## config.mk

```make
export PLATFORM = asap7
export DESIGN_NAME = l1_sram_arbiter_flat
export DESIGN_NICKNAME = d
export VERILOG_FILES = /design/src/rtl/l1_sram_arbiter_if.sv /design/src/rtl/l1_sram_arbiter.sv /design/src/flat_wrapper.sv
export SDC_FILE = /design/constraint.sdc
export NUM_CORES = 1
export LEC_CHECK = 0
export BUFFER_PORTS_ARGS = -buffer_cell BUFx2_ASAP7_75t_R
export CORE_MARGIN = 3
export CORE_UTILIZATION = 30
export CORNER = TC
export CTS_CLUSTER_DIAMETER = 10
export DETAILED_ROUTE_END_ITERATION = 16
export PLACE_DENSITY = 0.59
export SLEW_MARGIN = 20
export SYNTH_ARGS = -nofsm -noshare
export SYNTH_HDL_FRONTEND = slang
export SYNTH_SLANG_ARGS = --single-unit
```

## constraint.sdc

```tcl
# times in ps, capacitances in fF
create_clock -name clk -period 1440 [get_ports clk]
set_input_delay 288 -clock clk [delete_from_list [all_inputs] [get_ports clk]]
set_output_delay 288 -clock clk [all_outputs]
set_load 2 [all_outputs]
```

## src/rtl/l1_sram_arbiter_if.sv

```systemverilog
// Requester-side bus of the L1 SRAM arbiter.
//   req_valid/req_ready : per-requester handshake (transfer when both high)
//   req_wea/addr/wdata  : packed per-requester payloads (wea all-zero = read)
//   rsp_valid           : per-requester response pulse
//   rsp_rdata           : shared response data, qualified by rsp_valid
// Modports: master = requester side, slave = arbiter side.
interface l1_sram_arbiter_if #(
  parameter int unsigned NREQ = 4,
  parameter int unsigned AW   = 8,
  parameter int unsigned DW   = 32
);
  localparam int unsigned BW = DW / 8;

  logic [NREQ-1:0]    req_valid;
  logic [NREQ-1:0]    req_ready;
  logic [NREQ*BW-1:0] req_wea;
  logic [NREQ*AW-1:0] req_addr;
  logic [NREQ*DW-1:0] req_wdata;
  logic [NREQ-1:0]    rsp_valid;
  logic [DW-1:0]      rsp_rdata;

  modport master (
    output req_valid, req_wea, req_addr, req_wdata,
    input  req_ready, rsp_valid, rsp_rdata
  );

  modport slave (
    input  req_valid, req_wea, req_addr, req_wdata,
    output req_ready, rsp_valid, rsp_rdata
  );
endinterface

```

## src/rtl/l1_sram_arbiter.sv

```systemverilog
// Round-robin arbiter granting up to two requesters per cycle onto a
// dual-port SRAM (winner A -> port 0, winner B -> port 1).
//   clk, rst        : clock, asynchronous active-high reset
//   bus (slave)     : requester handshake, payloads and responses
//   sram_cen        : active-low chip enable (low when anything is granted)
//   sram_*0/sram_*1 : port 0 / port 1 controls; sram_rdata* return read data
// Optional feature macro ARB_STATS_EN adds stat_grants / stat_conflicts
// (16-bit saturating counters).
module l1_sram_arbiter #(
  parameter int unsigned NREQ = 4,
  parameter int unsigned AW   = 8,
  parameter int unsigned DW   = 32
) (
  input  logic                clk,
  input  logic                rst,
  l1_sram_arbiter_if.slave    bus,
  output logic                sram_cen,
  output logic [DW/8-1:0]     sram_wea0,
  output logic [AW-1:0]       sram_addr0,
  output logic [DW-1:0]       sram_wdata0,
  output logic [DW/8-1:0]     sram_wea1,
  output logic [AW-1:0]       sram_addr1,
  output logic [DW-1:0]       sram_wdata1,
  input  logic [DW-1:0]       sram_rdata0,
  input  logic [DW-1:0]       sram_rdata1
`ifdef ARB_STATS_EN
  ,
  output logic [15:0]         stat_grants,
  output logic [15:0]         stat_conflicts
`endif
);
  localparam int unsigned BW = DW / 8;
  localparam int unsigned IW = $clog2(NREQ);

  logic [IW-1:0] ptr, cand, a_idx, b_idx, last_idx, ptr_nxt;
  logic          a_found, b_found, a_grant, b_grant, same_conflict;
  logic [BW-1:0] wea_a, wea_b;
  logic [AW-1:0] addr_a, addr_b;
  logic [DW-1:0] wdata_a, wdata_b;
  logic [NREQ-1:0] ready_c;

  logic            p1_pend;
  logic [IW-1:0]   p1_idx;
  logic [DW-1:0]   p1_data;
  logic [NREQ-1:0] rsp_valid_q, rsp_valid_d;
  logic [DW-1:0]   rsp_rdata_q, rsp_rdata_d;

  // Circular scan from ptr: first valid is A, next valid is B.
  always_comb begin
    a_found = 1'b0;
    b_found = 1'b0;
    a_idx   = '0;
    b_idx   = '0;
    cand    = '0;
    for (int k = 0; k < int'(NREQ); k++) begin
      cand = IW'((int'(ptr) + k) % int'(NREQ));
      if (bus.req_valid[cand]) begin
        if (!a_found) begin
          a_found = 1'b1;
          a_idx   = cand;
        end else if (!b_found) begin
          b_found = 1'b1;
          b_idx   = cand;
        end
      end
    end
  end

  assign wea_a   = bus.req_wea[int'(a_idx)*int'(BW) +: BW];
  assign wea_b   = bus.req_wea[int'(b_idx)*int'(BW) +: BW];
  assign addr_a  = bus.req_addr[int'(a_idx)*int'(AW) +: AW];
  assign addr_b  = bus.req_addr[int'(b_idx)*int'(AW) +: AW];
  assign wdata_a = bus.req_wdata[int'(a_idx)*int'(DW) +: DW];
  assign wdata_b = bus.req_wdata[int'(b_idx)*int'(DW) +: DW];

  // Same-address pair is only safe when both are reads.
  assign same_conflict = b_found && (addr_b == addr_a) && ((|wea_a) || (|wea_b));
  assign a_grant = a_found && !rst;
  // Port 1 stays idle while its previous response is still held.
  assign b_grant = b_found && !same_conflict && !p1_pend && !rst;

  // Grants and SRAM port drive; an idle port 1 mirrors port 0 with no write.
  always_comb begin
    ready_c     = '0;
    sram_cen    = 1'b1;
    sram_wea0   = '0;
    sram_addr0  = addr_a;
    sram_wdata0 = wdata_a;
    sram_wea1   = '0;
    sram_addr1  = addr_a;
    sram_wdata1 = wdata_a;
    if (a_grant) begin
      ready_c[a_idx] = 1'b1;
      sram_cen       = 1'b0;
      sram_wea0      = wea_a;
    end
    if (b_grant) begin
      ready_c[b_idx] = 1'b1;
      sram_wea1      = wea_b;
      sram_addr1     = addr_b;
      sram_wdata1    = wdata_b;
    end
  end

  assign bus.req_ready = ready_c;

  // Pointer advances past the last granted winner.
  assign last_idx = b_grant ? b_idx : a_idx;
  assign ptr_nxt  = (int'(last_idx) == int'(NREQ) - 1) ? '0 : last_idx + IW'(1);

  // Next response: held port-1 response first, port 0 overrides the data.
  always_comb begin
    rsp_valid_d = '0;
    rsp_rdata_d = rsp_rdata_q;
    if (p1_pend) begin
      rsp_valid_d[p1_idx] = 1'b1;
      rsp_rdata_d         = p1_data;
    end
    if (a_grant) begin
      rsp_valid_d[a_idx] = 1'b1;
      rsp_rdata_d        = (|wea_a) ? '0 : sram_rdata0;
    end
  end

  // Pointer, response and held port-1 state.
  always_ff @(posedge clk or posedge rst) begin
    if (rst) begin
      ptr         <= '0;
      rsp_valid_q <= '0;
      rsp_rdata_q <= '0;
      p1_pend     <= 1'b0;
      p1_idx      <= '0;
      p1_data     <= '0;
    end else begin
      if (a_grant) ptr <= ptr_nxt;
      rsp_valid_q <= rsp_valid_d;
      rsp_rdata_q <= rsp_rdata_d;
      p1_pend     <= b_grant;
      if (b_grant) begin
        p1_idx  <= b_idx;
        p1_data <= (|wea_b) ? '0 : sram_rdata1;
      end
    end
  end

  assign bus.rsp_valid = rsp_valid_q;
  assign bus.rsp_rdata = rsp_rdata_q;

`ifdef ARB_STATS_EN
  logic        conflict_c;
  logic [1:0]  n_grant_c;
  logic [16:0] grant_sum, conf_sum;

  // A valid B that was held back by address conflict or a pending port-1 response.
  assign conflict_c = b_found && !rst && (same_conflict || p1_pend);
  assign n_grant_c  = {1'b0, a_grant} + {1'b0, b_grant};
  assign grant_sum  = {1'b0, stat_grants} + 17'(n_grant_c);
  assign conf_sum   = {1'b0, stat_conflicts} + 17'(conflict_c);

  // Saturating statistics counters.
  always_ff @(posedge clk or posedge rst) begin
    if (rst) begin
      stat_grants    <= '0;
      stat_conflicts <= '0;
    end else begin
      stat_grants    <= grant_sum[16] ? 16'hFFFF : grant_sum[15:0];
      stat_conflicts <= conf_sum[16]  ? 16'hFFFF : conf_sum[15:0];
    end
  end
`endif
endmodule
```

## src/flat_wrapper.sv

```systemverilog
// flat-port wrapper written by rule: the top's interface ports become plain ports
module l1_sram_arbiter_flat 
#(
  parameter int unsigned NREQ = 4,
  parameter int unsigned AW   = 8,
  parameter int unsigned DW   = 32
)
  (clk, rst, sram_cen, sram_wea0, sram_addr0, sram_wdata0, sram_wea1, sram_addr1, sram_wdata1, sram_rdata0, sram_rdata1, bus_req_valid, bus_req_wea, bus_req_addr, bus_req_wdata, bus_req_ready, bus_rsp_valid, bus_rsp_rdata);
  l1_sram_arbiter_if #(.NREQ(NREQ), .AW(AW), .DW(DW)) bus_i ();
  input  logic clk;
  input  logic rst;
  output logic sram_cen;
  output logic [DW/8-1:0] sram_wea0;
  output logic [AW-1:0] sram_addr0;
  output logic [DW-1:0] sram_wdata0;
  output logic [DW/8-1:0] sram_wea1;
  output logic [AW-1:0] sram_addr1;
  output logic [DW-1:0] sram_wdata1;
  input  logic [DW-1:0] sram_rdata0;
  input  logic [DW-1:0] sram_rdata1;
  input wire logic [$bits(bus_i.req_valid)-1:0] bus_req_valid;
  input wire logic [$bits(bus_i.req_wea)-1:0] bus_req_wea;
  input wire logic [$bits(bus_i.req_addr)-1:0] bus_req_addr;
  input wire logic [$bits(bus_i.req_wdata)-1:0] bus_req_wdata;
  output wire logic [$bits(bus_i.req_ready)-1:0] bus_req_ready;
  output wire logic [$bits(bus_i.rsp_valid)-1:0] bus_rsp_valid;
  output wire logic [$bits(bus_i.rsp_rdata)-1:0] bus_rsp_rdata;
  assign bus_i.req_valid = bus_req_valid;
  assign bus_i.req_wea = bus_req_wea;
  assign bus_i.req_addr = bus_req_addr;
  assign bus_i.req_wdata = bus_req_wdata;
  assign bus_req_ready = bus_i.req_ready;
  assign bus_rsp_valid = bus_i.rsp_valid;
  assign bus_rsp_rdata = bus_i.rsp_rdata;
  l1_sram_arbiter #(.NREQ(NREQ), .AW(AW), .DW(DW)) u_core (.clk(clk), .rst(rst), .bus(bus_i), .sram_cen(sram_cen), .sram_wea0(sram_wea0), .sram_addr0(sram_addr0), .sram_wdata0(sram_wdata0), .sram_wea1(sram_wea1), .sram_addr1(sram_addr1), .sram_wdata1(sram_wdata1), .sram_rdata0(sram_rdata0), .sram_rdata1(sram_rdata1));
endmodule
```

## asap7_excerpts/config.mk

```make
# From asap7/config.mk (excerpt)
# The design's config.mk overrides what is set with ?=.
export DONT_USE_CELLS          = *x1p*_ASAP7* *xp*_ASAP7*
export DONT_USE_CELLS          += SDF* ICG*
export PLACE_DENSITY ?= 0.60
export MIN_ROUTING_LAYER       ?= M2
export MIN_CLK_ROUTING_LAYER   ?= M4
export MAX_ROUTING_LAYER       ?= M7
```

## asap7_excerpts/tech.lef

```lef
# From asap7/lef/asap7_tech_1x_201209.lef (excerpt)
LAYER M2
  TYPE ROUTING ;
  DIRECTION HORIZONTAL ;
  WIDTH 0.018 ;
  PITCH 0.045 0.036 ;
END M2
LAYER M3
  TYPE ROUTING ;
  DIRECTION VERTICAL ;
  PITCH 0.036 ;
  WIDTH 0.018 ;
END M3
LAYER M4
  TYPE ROUTING ;
  DIRECTION HORIZONTAL ;
  PITCH 0.048 ;
  WIDTH 0.024 ;
END M4
LAYER M5
  TYPE ROUTING ;
  DIRECTION VERTICAL ;
  PITCH 0.048 ;
  WIDTH 0.024 ;
END M5
LAYER M6
  TYPE ROUTING ;
  DIRECTION HORIZONTAL ;
  PITCH 0.064 ;
  WIDTH 0.032 ;
END M6
LAYER M7
  TYPE ROUTING ;
  DIRECTION VERTICAL ;
  PITCH 0.064 ;
  WIDTH 0.032 ;
  TYPE ROUTING ;
  DIRECTION VERTICAL ;
END M7
# From asap7/lef/asap7sc7p5t_28_R_1x_220121a.lef (excerpt)
SITE asap7sc7p5t
  CLASS CORE ;
  SIZE 0.054 BY 0.270 ;
END asap7sc7p5t
```

## asap7_excerpts/setRC.tcl

```tcl
# From asap7/setRC.tcl (excerpt)
# Resistance in kohm and capacitance in fF, per um of wire. Final timing uses extracted values instead.
set_layer_rc -layer M2 -resistance 4.62311E-02 -capacitance 1.84542E-01
set_layer_rc -layer M3 -resistance 3.63251E-02 -capacitance 1.53955E-01
set_layer_rc -layer M4 -resistance 2.03083E-02 -capacitance 1.89434E-01
set_layer_rc -layer M5 -resistance 1.93005E-02 -capacitance 1.71593E-01
set_layer_rc -layer M6 -resistance 1.18619E-02 -capacitance 1.76146E-01
set_layer_rc -layer M7 -resistance 1.25311E-02 -capacitance 1.47030E-01
set_wire_rc -signal -resistance 3.23151E-02 -capacitance 1.73323E-01
set_wire_rc -clock -resistance 5.13971E-02 -capacitance 1.44549E-01
```

## asap7_excerpts/cells.lib

```liberty
/* An excerpt, not the whole library; the values are those that the flow read. Cells: for some kinds
   of gate, the type with the most instances after synthesis (run 1). Some cells of the worst setup
   path after synthesis (run 1) are included. Some of that path's arcs have their delay table, in
   full. Further tables are examples, with their first few index points only. Units and nominal
   conditions, the same in each file, are given once. Other cells, attributes and tables are
   omitted. */
/* asap7/lib/NLDM/asap7sc7p5t_AO_RVT_TT_nldm_211120.lib.gz */
library (asap7sc7p5t_AO_RVT_TT_nldm_211120) {
  delay_model : table_lookup;
  capacitive_load_unit (1,ff);
  leakage_power_unit : "1pW";
  time_unit : "1ps";
  voltage_unit : "1V";
  nom_temperature : 25;
  nom_voltage : 0.7;
  operating_conditions (PVT_0P7V_25C) {
    process : 1;
    temperature : 25;
    voltage : 0.7;
  }
  cell (AO21x1_ASAP7_75t_R) {
    area : 0.08748;
    leakage_power () {
      value : 121.333;
    }
    pin (Y) {
      direction : output;
      function : "(A1 * A2) + (B)";
    }
    pin (A1) {
      direction : input;
      capacitance : 0.556025;
    }
    pin (A2) {
      direction : input;
      capacitance : 0.57002;
    }
    pin (B) {
      direction : input;
      capacitance : 0.570737;
    }
  }
}
/* asap7/lib/NLDM/asap7sc7p5t_INVBUF_RVT_TT_nldm_220122.lib.gz */
library (asap7sc7p5t_INVBUF_RVT_TT_nldm_211120) {
  lu_table_template (delay_template_7x7_x1) {
    variable_1 : input_net_transition;
    variable_2 : total_output_net_capacitance;
  }
  cell (BUFx6f_ASAP7_75t_R) {
    area : 0.1458;
    pin (Y) {
      direction : output;
      function : "A";
      timing () {
        related_pin : "A";
        timing_sense : positive_unate;
        timing_type : combinational;
        cell_fall (delay_template_7x7_x1) {
          index_1 ("5, 10, 20, 40, 80, 160, 320");
          index_2 ("2.88, 5.76, 11.52, 23.04, 46.08, 92.16, 184.32");
          values ( \
            "15.8558, 18.1043, 21.8641, 28.5753, 41.4033, 66.7055, 117.228", \
            "17.6858, 19.9362, 23.7036, 30.4251, 43.2495, 68.5685, 119.083", \
            "21.2604, 23.4789, 27.2467, 33.9522, 46.7578, 72.028, 122.543", \
            "27.2737, 29.6023, 33.501, 40.2615, 53.0502, 78.4474, 128.971", \
            "35.5785, 38.1133, 42.1747, 49.1103, 61.9839, 87.2891, 137.748", \
            "46.8189, 49.6562, 54.0969, 61.3466, 74.2953, 99.6163, 150.213", \
            "62.2754, 65.5446, 70.569, 78.3292, 91.6669, 116.761, 167" \
          );
        }
      }
    }
    pin (A) {
      direction : input;
      capacitance : 1.20287;
    }
  }
}
/* asap7/lib/NLDM/asap7sc7p5t_SIMPLE_RVT_TT_nldm_211120.lib.gz */
library (asap7sc7p5t_SIMPLE_RVT_TT_nldm_211120) {
  lu_table_template (delay_template_7x7_x1) {
    variable_1 : input_net_transition;
    variable_2 : total_output_net_capacitance;
  }
  power_lut_template (power_template_7x7_x1) {
    variable_1 : input_transition_time;
    variable_2 : total_output_net_capacitance;
  }
  cell (AND2x2_ASAP7_75t_R) {
    area : 0.08748;
    leakage_power () {
      value : 149.786;
    }
    pin (Y) {
      direction : output;
      function : "(A * B)";
      internal_power () {
        related_pin : "B";
        rise_power (power_template_7x7_x1) {
          index_1 ("5, 10");
          index_2 ("1.44, 2.88, 5.76");
          values ( \
            "0.175097, 0.183024, 0.191141", \
            "0.171715, 0.179555, 0.187858" \
          );
        }
      }
    }
    pin (A) {
      direction : input;
      capacitance : 0.483326;
    }
    pin (B) {
      direction : input;
      capacitance : 0.526322;
    }
  }
  cell (NAND2x1_ASAP7_75t_R) {
    area : 0.08748;
    pin (Y) {
      direction : output;
      function : "(!A) + (!B)";
      timing () {
        related_pin : "A";
        timing_sense : negative_unate;
        timing_type : combinational;
        cell_rise (delay_template_7x7_x1) {
          index_1 ("5, 10, 20, 40, 80, 160, 320");
          index_2 ("0.72, 1.44, 2.88, 5.76, 11.52, 23.04, 46.08");
          values ( \
            "10.3771, 13.3413, 19.1228, 30.5845, 53.379, 98.8811, 189.833", \
            "12.0925, 15.154, 20.9162, 32.3863, 55.2153, 100.62, 191.583", \
            "15.7507, 18.7545, 24.5881, 36.0576, 58.8838, 104.254, 195.214", \
            "21.3315, 25.3203, 32.1452, 43.7216, 66.2966, 111.945, 202.613", \
            "29.1912, 34.8475, 43.9521, 58.3469, 81.6269, 126.7, 217.199", \
            "40.4332, 48.1528, 60.5689, 80.4883, 110.823, 157.212, 247.532", \
            "57.4361, 67.6185, 84.5849, 111.54, 153.242, 214.379, 309.309" \
          );
        }
      }
    }
    pin (A) {
      direction : input;
      capacitance : 0.990183;
    }
    pin (B) {
      direction : input;
      capacitance : 0.990331;
    }
  }
  cell (NOR2x1_ASAP7_75t_R) {
    area : 0.08748;
    leakage_power () {
      value : 82.0628;
    }
    pin (Y) {
      direction : output;
      function : "(!A * !B)";
    }
    pin (A) {
      direction : input;
      capacitance : 1.00136;
    }
    pin (B) {
      direction : input;
      capacitance : 1.01718;
    }
  }
  cell (OR4x1_ASAP7_75t_R) {
    area : 0.10206;
    pin (Y) {
      direction : output;
      function : "(A) + (B) + (C) + (D)";
      timing () {
        related_pin : "B";
        timing_sense : positive_unate;
        timing_type : combinational;
        cell_fall (delay_template_7x7_x1) {
          index_1 ("5, 10, 20, 40, 80, 160, 320");
          index_2 ("0.72, 1.44, 2.88, 5.76, 11.52, 23.04, 46.08");
          values ( \
            "34.338, 38.4063, 45.0185, 56.0514, 75.7499, 113.464, 188.187", \
            "35.3552, 39.434, 46.0291, 57.0658, 76.7878, 114.492, 189.221", \
            "37.5363, 41.6042, 48.1986, 59.2439, 78.9521, 116.69, 191.4", \
            "42.1769, 46.2311, 52.866, 63.899, 83.5631, 121.275, 196.013", \
            "49.3899, 53.6617, 60.4896, 71.8317, 91.7006, 129.451, 204.191", \
            "60.6361, 65.0833, 72.185, 83.6649, 103.801, 142.077, 216.887", \
            "78.3083, 83.2131, 90.7215, 102.581, 122.955, 161.18, 236.412" \
          );
        }
      }
    }
    pin (A) {
      direction : input;
      capacitance : 0.596175;
    }
    pin (B) {
      direction : input;
      capacitance : 0.551855;
    }
    pin (C) {
      direction : input;
      capacitance : 0.547777;
    }
    pin (D) {
      direction : input;
      capacitance : 0.567232;
    }
  }
}
```

# Cells and area after synthesis (run 1), for the excerpt's cell types
synth_cells_by_type:
  columns: ["cell_type", "count", "area_um2"]
  rows:
  - ["AND2x2", 214, 18.721]
  - ["AO21x1", 147, 12.860]
  - ["NOR2x1", 110, 9.623]
  - ["NAND2x1", 36, 3.149]
  - ["BUFx6f", 5, 0.729]
  - ["OR4x1", 2, 0.204]
  - ["types not in the excerpt (35)", 670, 82.698]
  - ["all cells", 1184, 127.983]

# Worst setup path after synthesis (run 1), arc by arc
# OpenSTA, ideal clock, no wires.
synth_launch:
  path_kind: "input port to output port"
  port_arrival_ps: 288.0
synth_path_arcs:
  columns: ["cell_type", "arc", "edges", "in_slew_ps", "load_fF", "arc_delay_ps", "t_out_ps"]
  rows:
  - ["BUFx6f", "A -> Y", "fall -> fall", 0.0, 6.89, 17.0, 305.0]
  - ["AND2x2", "B -> Y", "fall -> fall", 12.5, 0.57, 19.7, 324.8]
  - ["AO21x1", "B -> Y", "fall -> fall", 7.9, 1.27, 23.9, 348.6]
  - ["AO221x1", "A2 -> Y", "fall -> fall", 13.8, 1.68, 36.2, 384.8]
  - ["BUFx3", "A -> Y", "fall -> fall", 18.7, 5.84, 27.6, 412.4]
  - ["BUFx3", "A -> Y", "fall -> fall", 17.7, 5.26, 26.5, 438.9]
  - ["AND2x2", "B -> Y", "fall -> fall", 16.5, 0.55, 21.2, 460.1]
  - ["OR3x1", "B -> Y", "fall -> fall", 7.1, 0.95, 29.1, 489.1]
  - ["NAND2x1", "A -> Y", "fall -> rise", 13.7, 2.52, 20.8, 510.0]
  - ["XNOR2x2", "B -> Y", "rise -> fall", 29.4, 0.55, 37.8, 547.8]
  - ["OR4x1", "B -> Y", "fall -> fall", 9.0, 0.89, 36.1, 583.9]
  - ["OA31x2", "A2 -> Y", "fall -> fall", 15.2, 6.21, 36.6, 620.5]
  - ["BUFx12f", "A -> Y", "fall -> fall", 28.9, 13.22, 27.3, 647.7]
  - ["BUFx12f", "A -> Y", "fall -> fall", 13.8, 9.08, 20.8, 668.5]
  - ["AO33x2", "B3 -> Y", "fall -> fall", 10.7, 2.00, 44.2, 712.7]
synth_capture:
  t_arrival_ps: 712.7
  t_required_ps: 1152.0
  setup_slack_ps: 439.3

==> results.ini, run 1 <==
[finish]
design_area_um2 = 158
drive_above_1_share_pct = 48.4
final_cells = 1708
num-fill-cells = 2261
multiInputGateArea_um2 = 86.4
fin_util_pct = 37.7
regArea_um2 = 27.7
area.growth.synth_to_final_pct = 23.2
antenna_cells = 0
nets = 1799

[timing]
finalHoldViolCount = 0
fin_ws_ps = 191
finalSetupViolCount = 0
grt_setup_unrepaired = false
maxSlewHeadroom_pct = 18.8
clock_skew_ps = 3.83
slew_violations = 0
finalCritPeriodShare_pct = 86.7
fmax_ghz = 0.801
period_needed_ps = 1249
finalSetupTns_ps = 0
tightest_slew_ps = 260

[synth]
synth_area_per_cell_um2 = 0.108
syn-cell-area_um2 = 128
yosysMostFrequentCell = AND2x2
async_flop_share_pct = 100
synth.distinct_cells = 41
ys_seq_elements = 73
ys_seq_area_share_pct = 21.6
ys_top_cells_by_count = 214 x AND2x2, 147 x AO21x1, 125 x AND3x1
ys_warn_count = 1
ys.flop_type = DFFASRHQNx1
synth_top_cell_by_area = DFFASRHQNx1
synthTopCellsByArea = DFFASRHQNx1 22%, AND2x2 15%, AO21x1 10%, AND3x1 8.5%, NOR2x1 7.5%
synth_top_area_share_pct = 21.6
synthesis.instances = 1184

[floorplan]
dieArea_um2 = 710
ios = 375
rows = 75
start_util_pct = 30.6
die_h_um = 26.7
core_area_um2 = 418
die_w_um = 26.7

[clock_network]
cts_max_level = 3
cts_root_buffer = BUFx4
numCtsBuffers = 9
path_clk_slew_ps = 24
cts_setup_buffers = 0
cts_resized = 0
cts_hold_buf = 0
clockBufferDepth = 2
insertion_delay_ps = 64
cts_tree = done
clock_sinks = 73

[critical_path]
criticalPathCategory = primary input to output pin
cp.required_ps = 1152
crit_arrival_ps = 961
cp_max_fo = 55
start_kind = primary input
cp-end-kind = output pin

[route]
wl_m4_um = 920
vias = 12441
drtIter0Drc = 342
wl_um = 5160
wl_m3_um = 1970
drc = 0
wire_per_inst_um = 3.02
vias_per_cell = 7.28
first_pass_iters = 4
ant_nets = 0
drt-m2-wl_um = 1640

[global_route]
grt_pass1_vias = 11343
grt_max_degree = 76
use_m2_pct = 15.9
m4_usage_pct = 6.21
grt_pass1_wl_um = 7220
grt_usage_pct = 8.24
grt-ovfl-total = 0
grt_use_m3_pct = 13.5
top_usage_layer = M2

[worst_hold_path]
hold_class = flip-flop to flip-flop

[run_status]
status = finished, final reports clean

[place]
pre_cts_ws_ps = 196
place_inst = 1686
port_buffers = 374
globalplace.congestion = 0.558
hpwl_um = 4030
placed_area_um2 = 154

[power]
irDropWorstVdd_mv = 0.858
power.leakage_nw = 125
powerDensity_mw_per_mm2 = 2830

[job]
cap_violations = 0

## cell families after synthesis
kind of cell	share of synthesized area, %
adders and majority gates	0.103
xor gates and xnor gates	1.25
AOI/OAI and AO/OA	24.3
other	0.0342
buffers and inverters	10.9
and+or+nand+nor	41.8
DFF	21.6
## cell type report
class / count / area share [%]
clock buffer: 11 / 0.758
clock inverter: 5 / 0.296
inverter: 85 / 2.37
multi-input combinational: 912 / 54.8
sequential: 73 / 17.6
tap: 150 / 2.77
tie: 73 / 2.03
timing repair buffer: 399 / 19.4
## final timing paths
kind / start / to / slack [ps] / cells past startpoint
min in group asynchronous: rst / u_core.ptr[0]$_DFFE_PP0P_ / 255 / 3
setup / recovery: bus_req_valid[3] / sram_wdata1[12] / 191 / 15
max in group asynchronous: rst / u_core.bus.rsp_rdata[30]$_DFFE_PP0P_ / 1070 / 5
setup reg to reg: u_core.ptr[1]$_DFFE_PP0P_ / u_core.p1_data[31]$_DFFE_PP0P_ / 578 / 15
hold / removal: u_core.p1_idx[0]$_DFFE_PP0P_ / u_core.bus.rsp_valid[3]$_DFF_PP0_ / 76 / 2
hold reg to reg: u_core.p1_idx[0]$_DFFE_PP0P_ / u_core.bus.rsp_valid[3]$_DFF_PP0_ / 76 / 2
## cells in the final DEF, fill, tap and decap left out, drive strengths merged
cell type | synthesis | routed
AOI221 | 1 | 1
MAJ | 1 | 1
AO221 | 45 | 45
OA21 | 47 | 47
TIEHI | 1 | 73
BUF | 113 | 410
AO31 | 1 | 1
AO33 | 3 | 3
OAI22 | 1 | 1
NAND2 | 39 | 39
AOI211 | 1 | 1
OR2 | 33 | 33
AND2 | 214 | 214
NOR2 | 111 | 111
AO22 | 4 | 4
DFFASRHQN | 73 | 73
OA31 | 3 | 3
OR3 | 84 | 84
AND3 | 125 | 125
XOR2 | 4 | 4
AOI21 | 2 | 2
AND4 | 1 | 1
AO32 | 5 | 5
XNOR2 | 6 | 6
OA33 | 1 | 1
OR4 | 2 | 2
INV | 85 | 90
OA211 | 7 | 7
OA22 | 1 | 1
OAI21 | 9 | 9
AOI22 | 2 | 2
AO21 | 159 | 159
## per-stage QoR
stage | power [W] | hold slack [ps]
finish | 0.000446 | 75.9
global route | 0.000466 | 78.5
CTS | 0.000445 | 75.2
detailed placement | 0.000404 | 76.0
global placement | 0.000403 | 75.2
floorplan | 0.000333 | 72.5
## state kept, by name, summed over array words and instances, names as in the netlist
name / count
u_core.p1_idx: 2
u_core.bus.rsp_rdata: 32
u_core.p1_pend: 1
u_core.p1_data: 32
u_core.bus.rsp_valid: 4
u_core.ptr: 2
## critical path, stage by stage
cell and delay [ps]:
BUFx2 31, INVx1 32, OA31x2 37, AO31x2 55, NAND2x2 81, AO221x1 61, OAI21x1 11, AND4x1 36
BUFx3 38, AND2x2 36, OA31x2 75, BUFx6f 52, NOR2x1 23, AO21x2 28, BUFx2 23
## per-layer routing
layer	up-vias	part of all wire, %
M6	0	0
M2	6450	32
M7	-	0
M1	4663	-
M3	1035	38
M4	291	18
M5	2	12
## power by group
part,total (W),internal (W),leakage [nW],switching [W]
sequential,0.0000585,0.0000511,10.6,0.00000740
clock,0.0000402,0.0000167,2.01,0.0000235
combinational,0.000347,0.000170,112,0.000177
total,0.000446,0.000237,125,0.000208
No activity file was read; power rests on OpenSTA's default activity.
==> inputs of run 2 (changes only) <==
--- a/config.mk
+++ b/config.mk
@@ -6,12 +6,14 @@
 export NUM_CORES = 1
 export LEC_CHECK = 0
 export BUFFER_PORTS_ARGS = -buffer_cell BUFx2_ASAP7_75t_R
+export CELL_PAD_IN_SITES_DETAIL_PLACEMENT = 0
+export CELL_PAD_IN_SITES_GLOBAL_PLACEMENT = 2
 export CORE_MARGIN = 3
 export CORE_UTILIZATION = 30
 export CORNER = TC
 export CTS_CLUSTER_DIAMETER = 10
 export DETAILED_ROUTE_END_ITERATION = 16
-export PLACE_DENSITY = 0.59
+export PLACE_DENSITY = 0.88
 export SLEW_MARGIN = 20
 export SYNTH_ARGS = -nofsm -noshare
 export SYNTH_HDL_FRONTEND = slang
==> run 2 against run 1 <==
Sequential power is essentially flat; clock-buffer cell count grew 1; via count shrank 0.96%; register-to-register slack gained 35 ps; routed wire length grew 2.3%; utilization shrank 0.16 points; critical path type unchanged; critical path depth is the same.
==> results.ini, run 2 (synthesis results as in run 1) <==
[finish]
final_cells = 1706
area.growth.synth_to_final_pct = 22.7
fin_util_pct = 37.6
antenna_cells = 0
num-fill-cells = 2268
nets = 1797
drive_above_1_share_pct = 48.3
final_cell_mix = 375 x BUFx2, 214 x AND2x2, 147 x AO21x1
final_common_cell = BUFx2
regArea_um2 = 27.7
multiInputGateArea_um2 = 86.4

[timing]
grt_setup_unrepaired = false
fmax_ghz = 0.786
maxSlewHeadroom_pct = 22.4
finalCritPeriodShare_pct = 88.3
holdWs_ps = 76.4
finalSetupViolCount = 0
tightest_slew_ps = 248
slew_violations = 0
finalSetupTns_ps = 0
finalHoldViolCount = 0
clock_skew_ps = 3.57
period_needed_ps = 1272

[critical_path]
cp.required_ps = 1152
crit_slowest_cell = OA31x2
crit_arrival_ps = 984
critPathTopFamily = compound AO/OA/AOI/OAI gates
worst-path-buf-inv = 5
cp-end-kind = output pin
crit_path_max_incr_delay_ps = 87
cp_cell_sequence = BUFx2 -> INVx1 -> OA31x2 -> AO31x2 -> NAND2x2 -> AO221x1 -> OAI21x1 -> AND4x1 -> BUFx3 -> AND2x2 -> OA31x2 -> BUFx6f -> NOR2x1 -> AO21x2 -> BUFx2
criticalPathCategory = primary input to output pin
start_kind = primary input
cp_max_fo = 40

[place]
hpwl_um = 4120
place_inst = 1688
globalplace.congestion = 0.553
port_buffers = 374

[power]
power_frac_seq_pct = 13.1
combinationalPowerShare_pct = 77.8
clockPowerShare_pct = 9.1
p_int_w = 0.000238
powerDensity_mw_per_mm2 = 2840
power.leakage_nw = 124
irDropWorstVdd_mv = 0.676
total_power_w = 0.000446
swShare_pct = 46.5
power_switching_w = 0.000207

[job]
cap_violations = 0

[clock_network]
cts_resized = 0
clock_sinks = 73
cts_setup_buffers = 0
path_clk_slew_ps = 25
numCtsBuffers = 9
cts_root_buffer = BUFx4
cts_hold_buf = 0
insertion_delay_ps = 64
cts_max_level = 3
cts_tree = done
clockBufferDepth = 2

[floorplan]
die_w_um = 26.7
die_h_um = 26.7
start_util_pct = 30.6
core_area_um2 = 418
rows = 75
ios = 375
dieArea_um2 = 710

[route]
wire_per_inst_um = 3.09
drtIter0Drc = 274
wl_um = 5280
vias_per_cell = 7.22
vias = 12322
drc = 0
first_pass_iters = 4
ant_nets = 0

[global_route]
grt_pass1_vias = 11319
grt-ovfl-total = 0
grt_pass1_wl_um = 7310
grt_max_degree = 71
grt_usage_pct = 8.45

[run_status]
status = finished, final reports clean

[worst_hold_path]
hold_class = flip-flop to flip-flop

==> run 2: changes by cell type in the layout (fill, tap and decap cells not counted) <==
cell / before / now
BUFx16f: 3 / 1
BUFx4f: 0 / 1
BUFx6f: 5 / 4
BUFx8: 0 / 1
INVx3: 2 / 3
INVx6: 2 / 0
==> run 2: worst paths after layout <==
kind	from	to	slack [ps]	cells past startpoint
hold reg to reg	u_core.p1_idx[0]$_DFFE_PP0P_	u_core.bus.rsp_valid[3]$_DFF_PP0_	76	2
setup / recovery	bus_req_valid[3]	sram_wdata1[8]	168	15
hold / removal	u_core.p1_idx[0]$_DFFE_PP0P_	u_core.bus.rsp_valid[3]$_DFF_PP0_	76	2
setup reg to reg	u_core.ptr[1]$_DFFE_PP0P_	u_core.p1_data[25]$_DFFE_PP0P_	612	13
max in group asynchronous	rst	u_core.p1_data[27]$_DFFE_PP0P_	1054	3
min in group asynchronous	rst	u_core.ptr[0]$_DFFE_PP0P_	246	2
==> run 2: layout make-up <==
class	count	area share [%]
inverter	85	2.38
timing repair buffer	397	19.1
tap	150	2.79
sequential	73	17.6
clock inverter	4	0.195
tie	73	2.03
clock buffer	12	0.873
multi-input combinational	912	55.0
==> run 2: worst register-to-register path, stage delays in order (launching register included) <==
cell and delay, ps:
DFFASRHQNx1 106, INVx1 49, OR3x1 26, AO31x2 80
NAND2x2 101, AO221x1 57, OAI21x1 10, AND4x1 36
BUFx3 39, AND2x2 39, OA31x2 87, BUFx6f 57
AND3x1 104, OR2x2 20
==> run 2: stage by stage <==
stage	setup slack, ps	area [um2]
finish	168	157
global route	141	157
CTS	169	156
detailed placement	169	155
global placement	174	154
floorplan	439	131
==> run 2: power groups by stage <==
stage | clock network, W | registers, W | logic, W
5_1_grt | 0.0000434 | 0.0000590 | 0.000365
3_3_place_gp | 0 | 0.0000596 | 0.000346
2_1_floorplan | 0 | 0.0000573 | 0.000276
4_1_cts | 0.0000411 | 0.0000583 | 0.000348
6_report | 0.0000405 | 0.0000583 | 0.000347
3_5_place_dp | 0 | 0.0000596 | 0.000347
==> run 2: routing by layer <==
metal	wire, um	share of wire [%]	up-vias	GRT usage (%)
M1	-	-	4659	-
M2	1760	33	6479	16.6
M3	2000	38	910	13.9
M4	816	15	274	5.55
M5	695	13	0	6.29
M6	0	0	0	0
M7	0	0	-	0
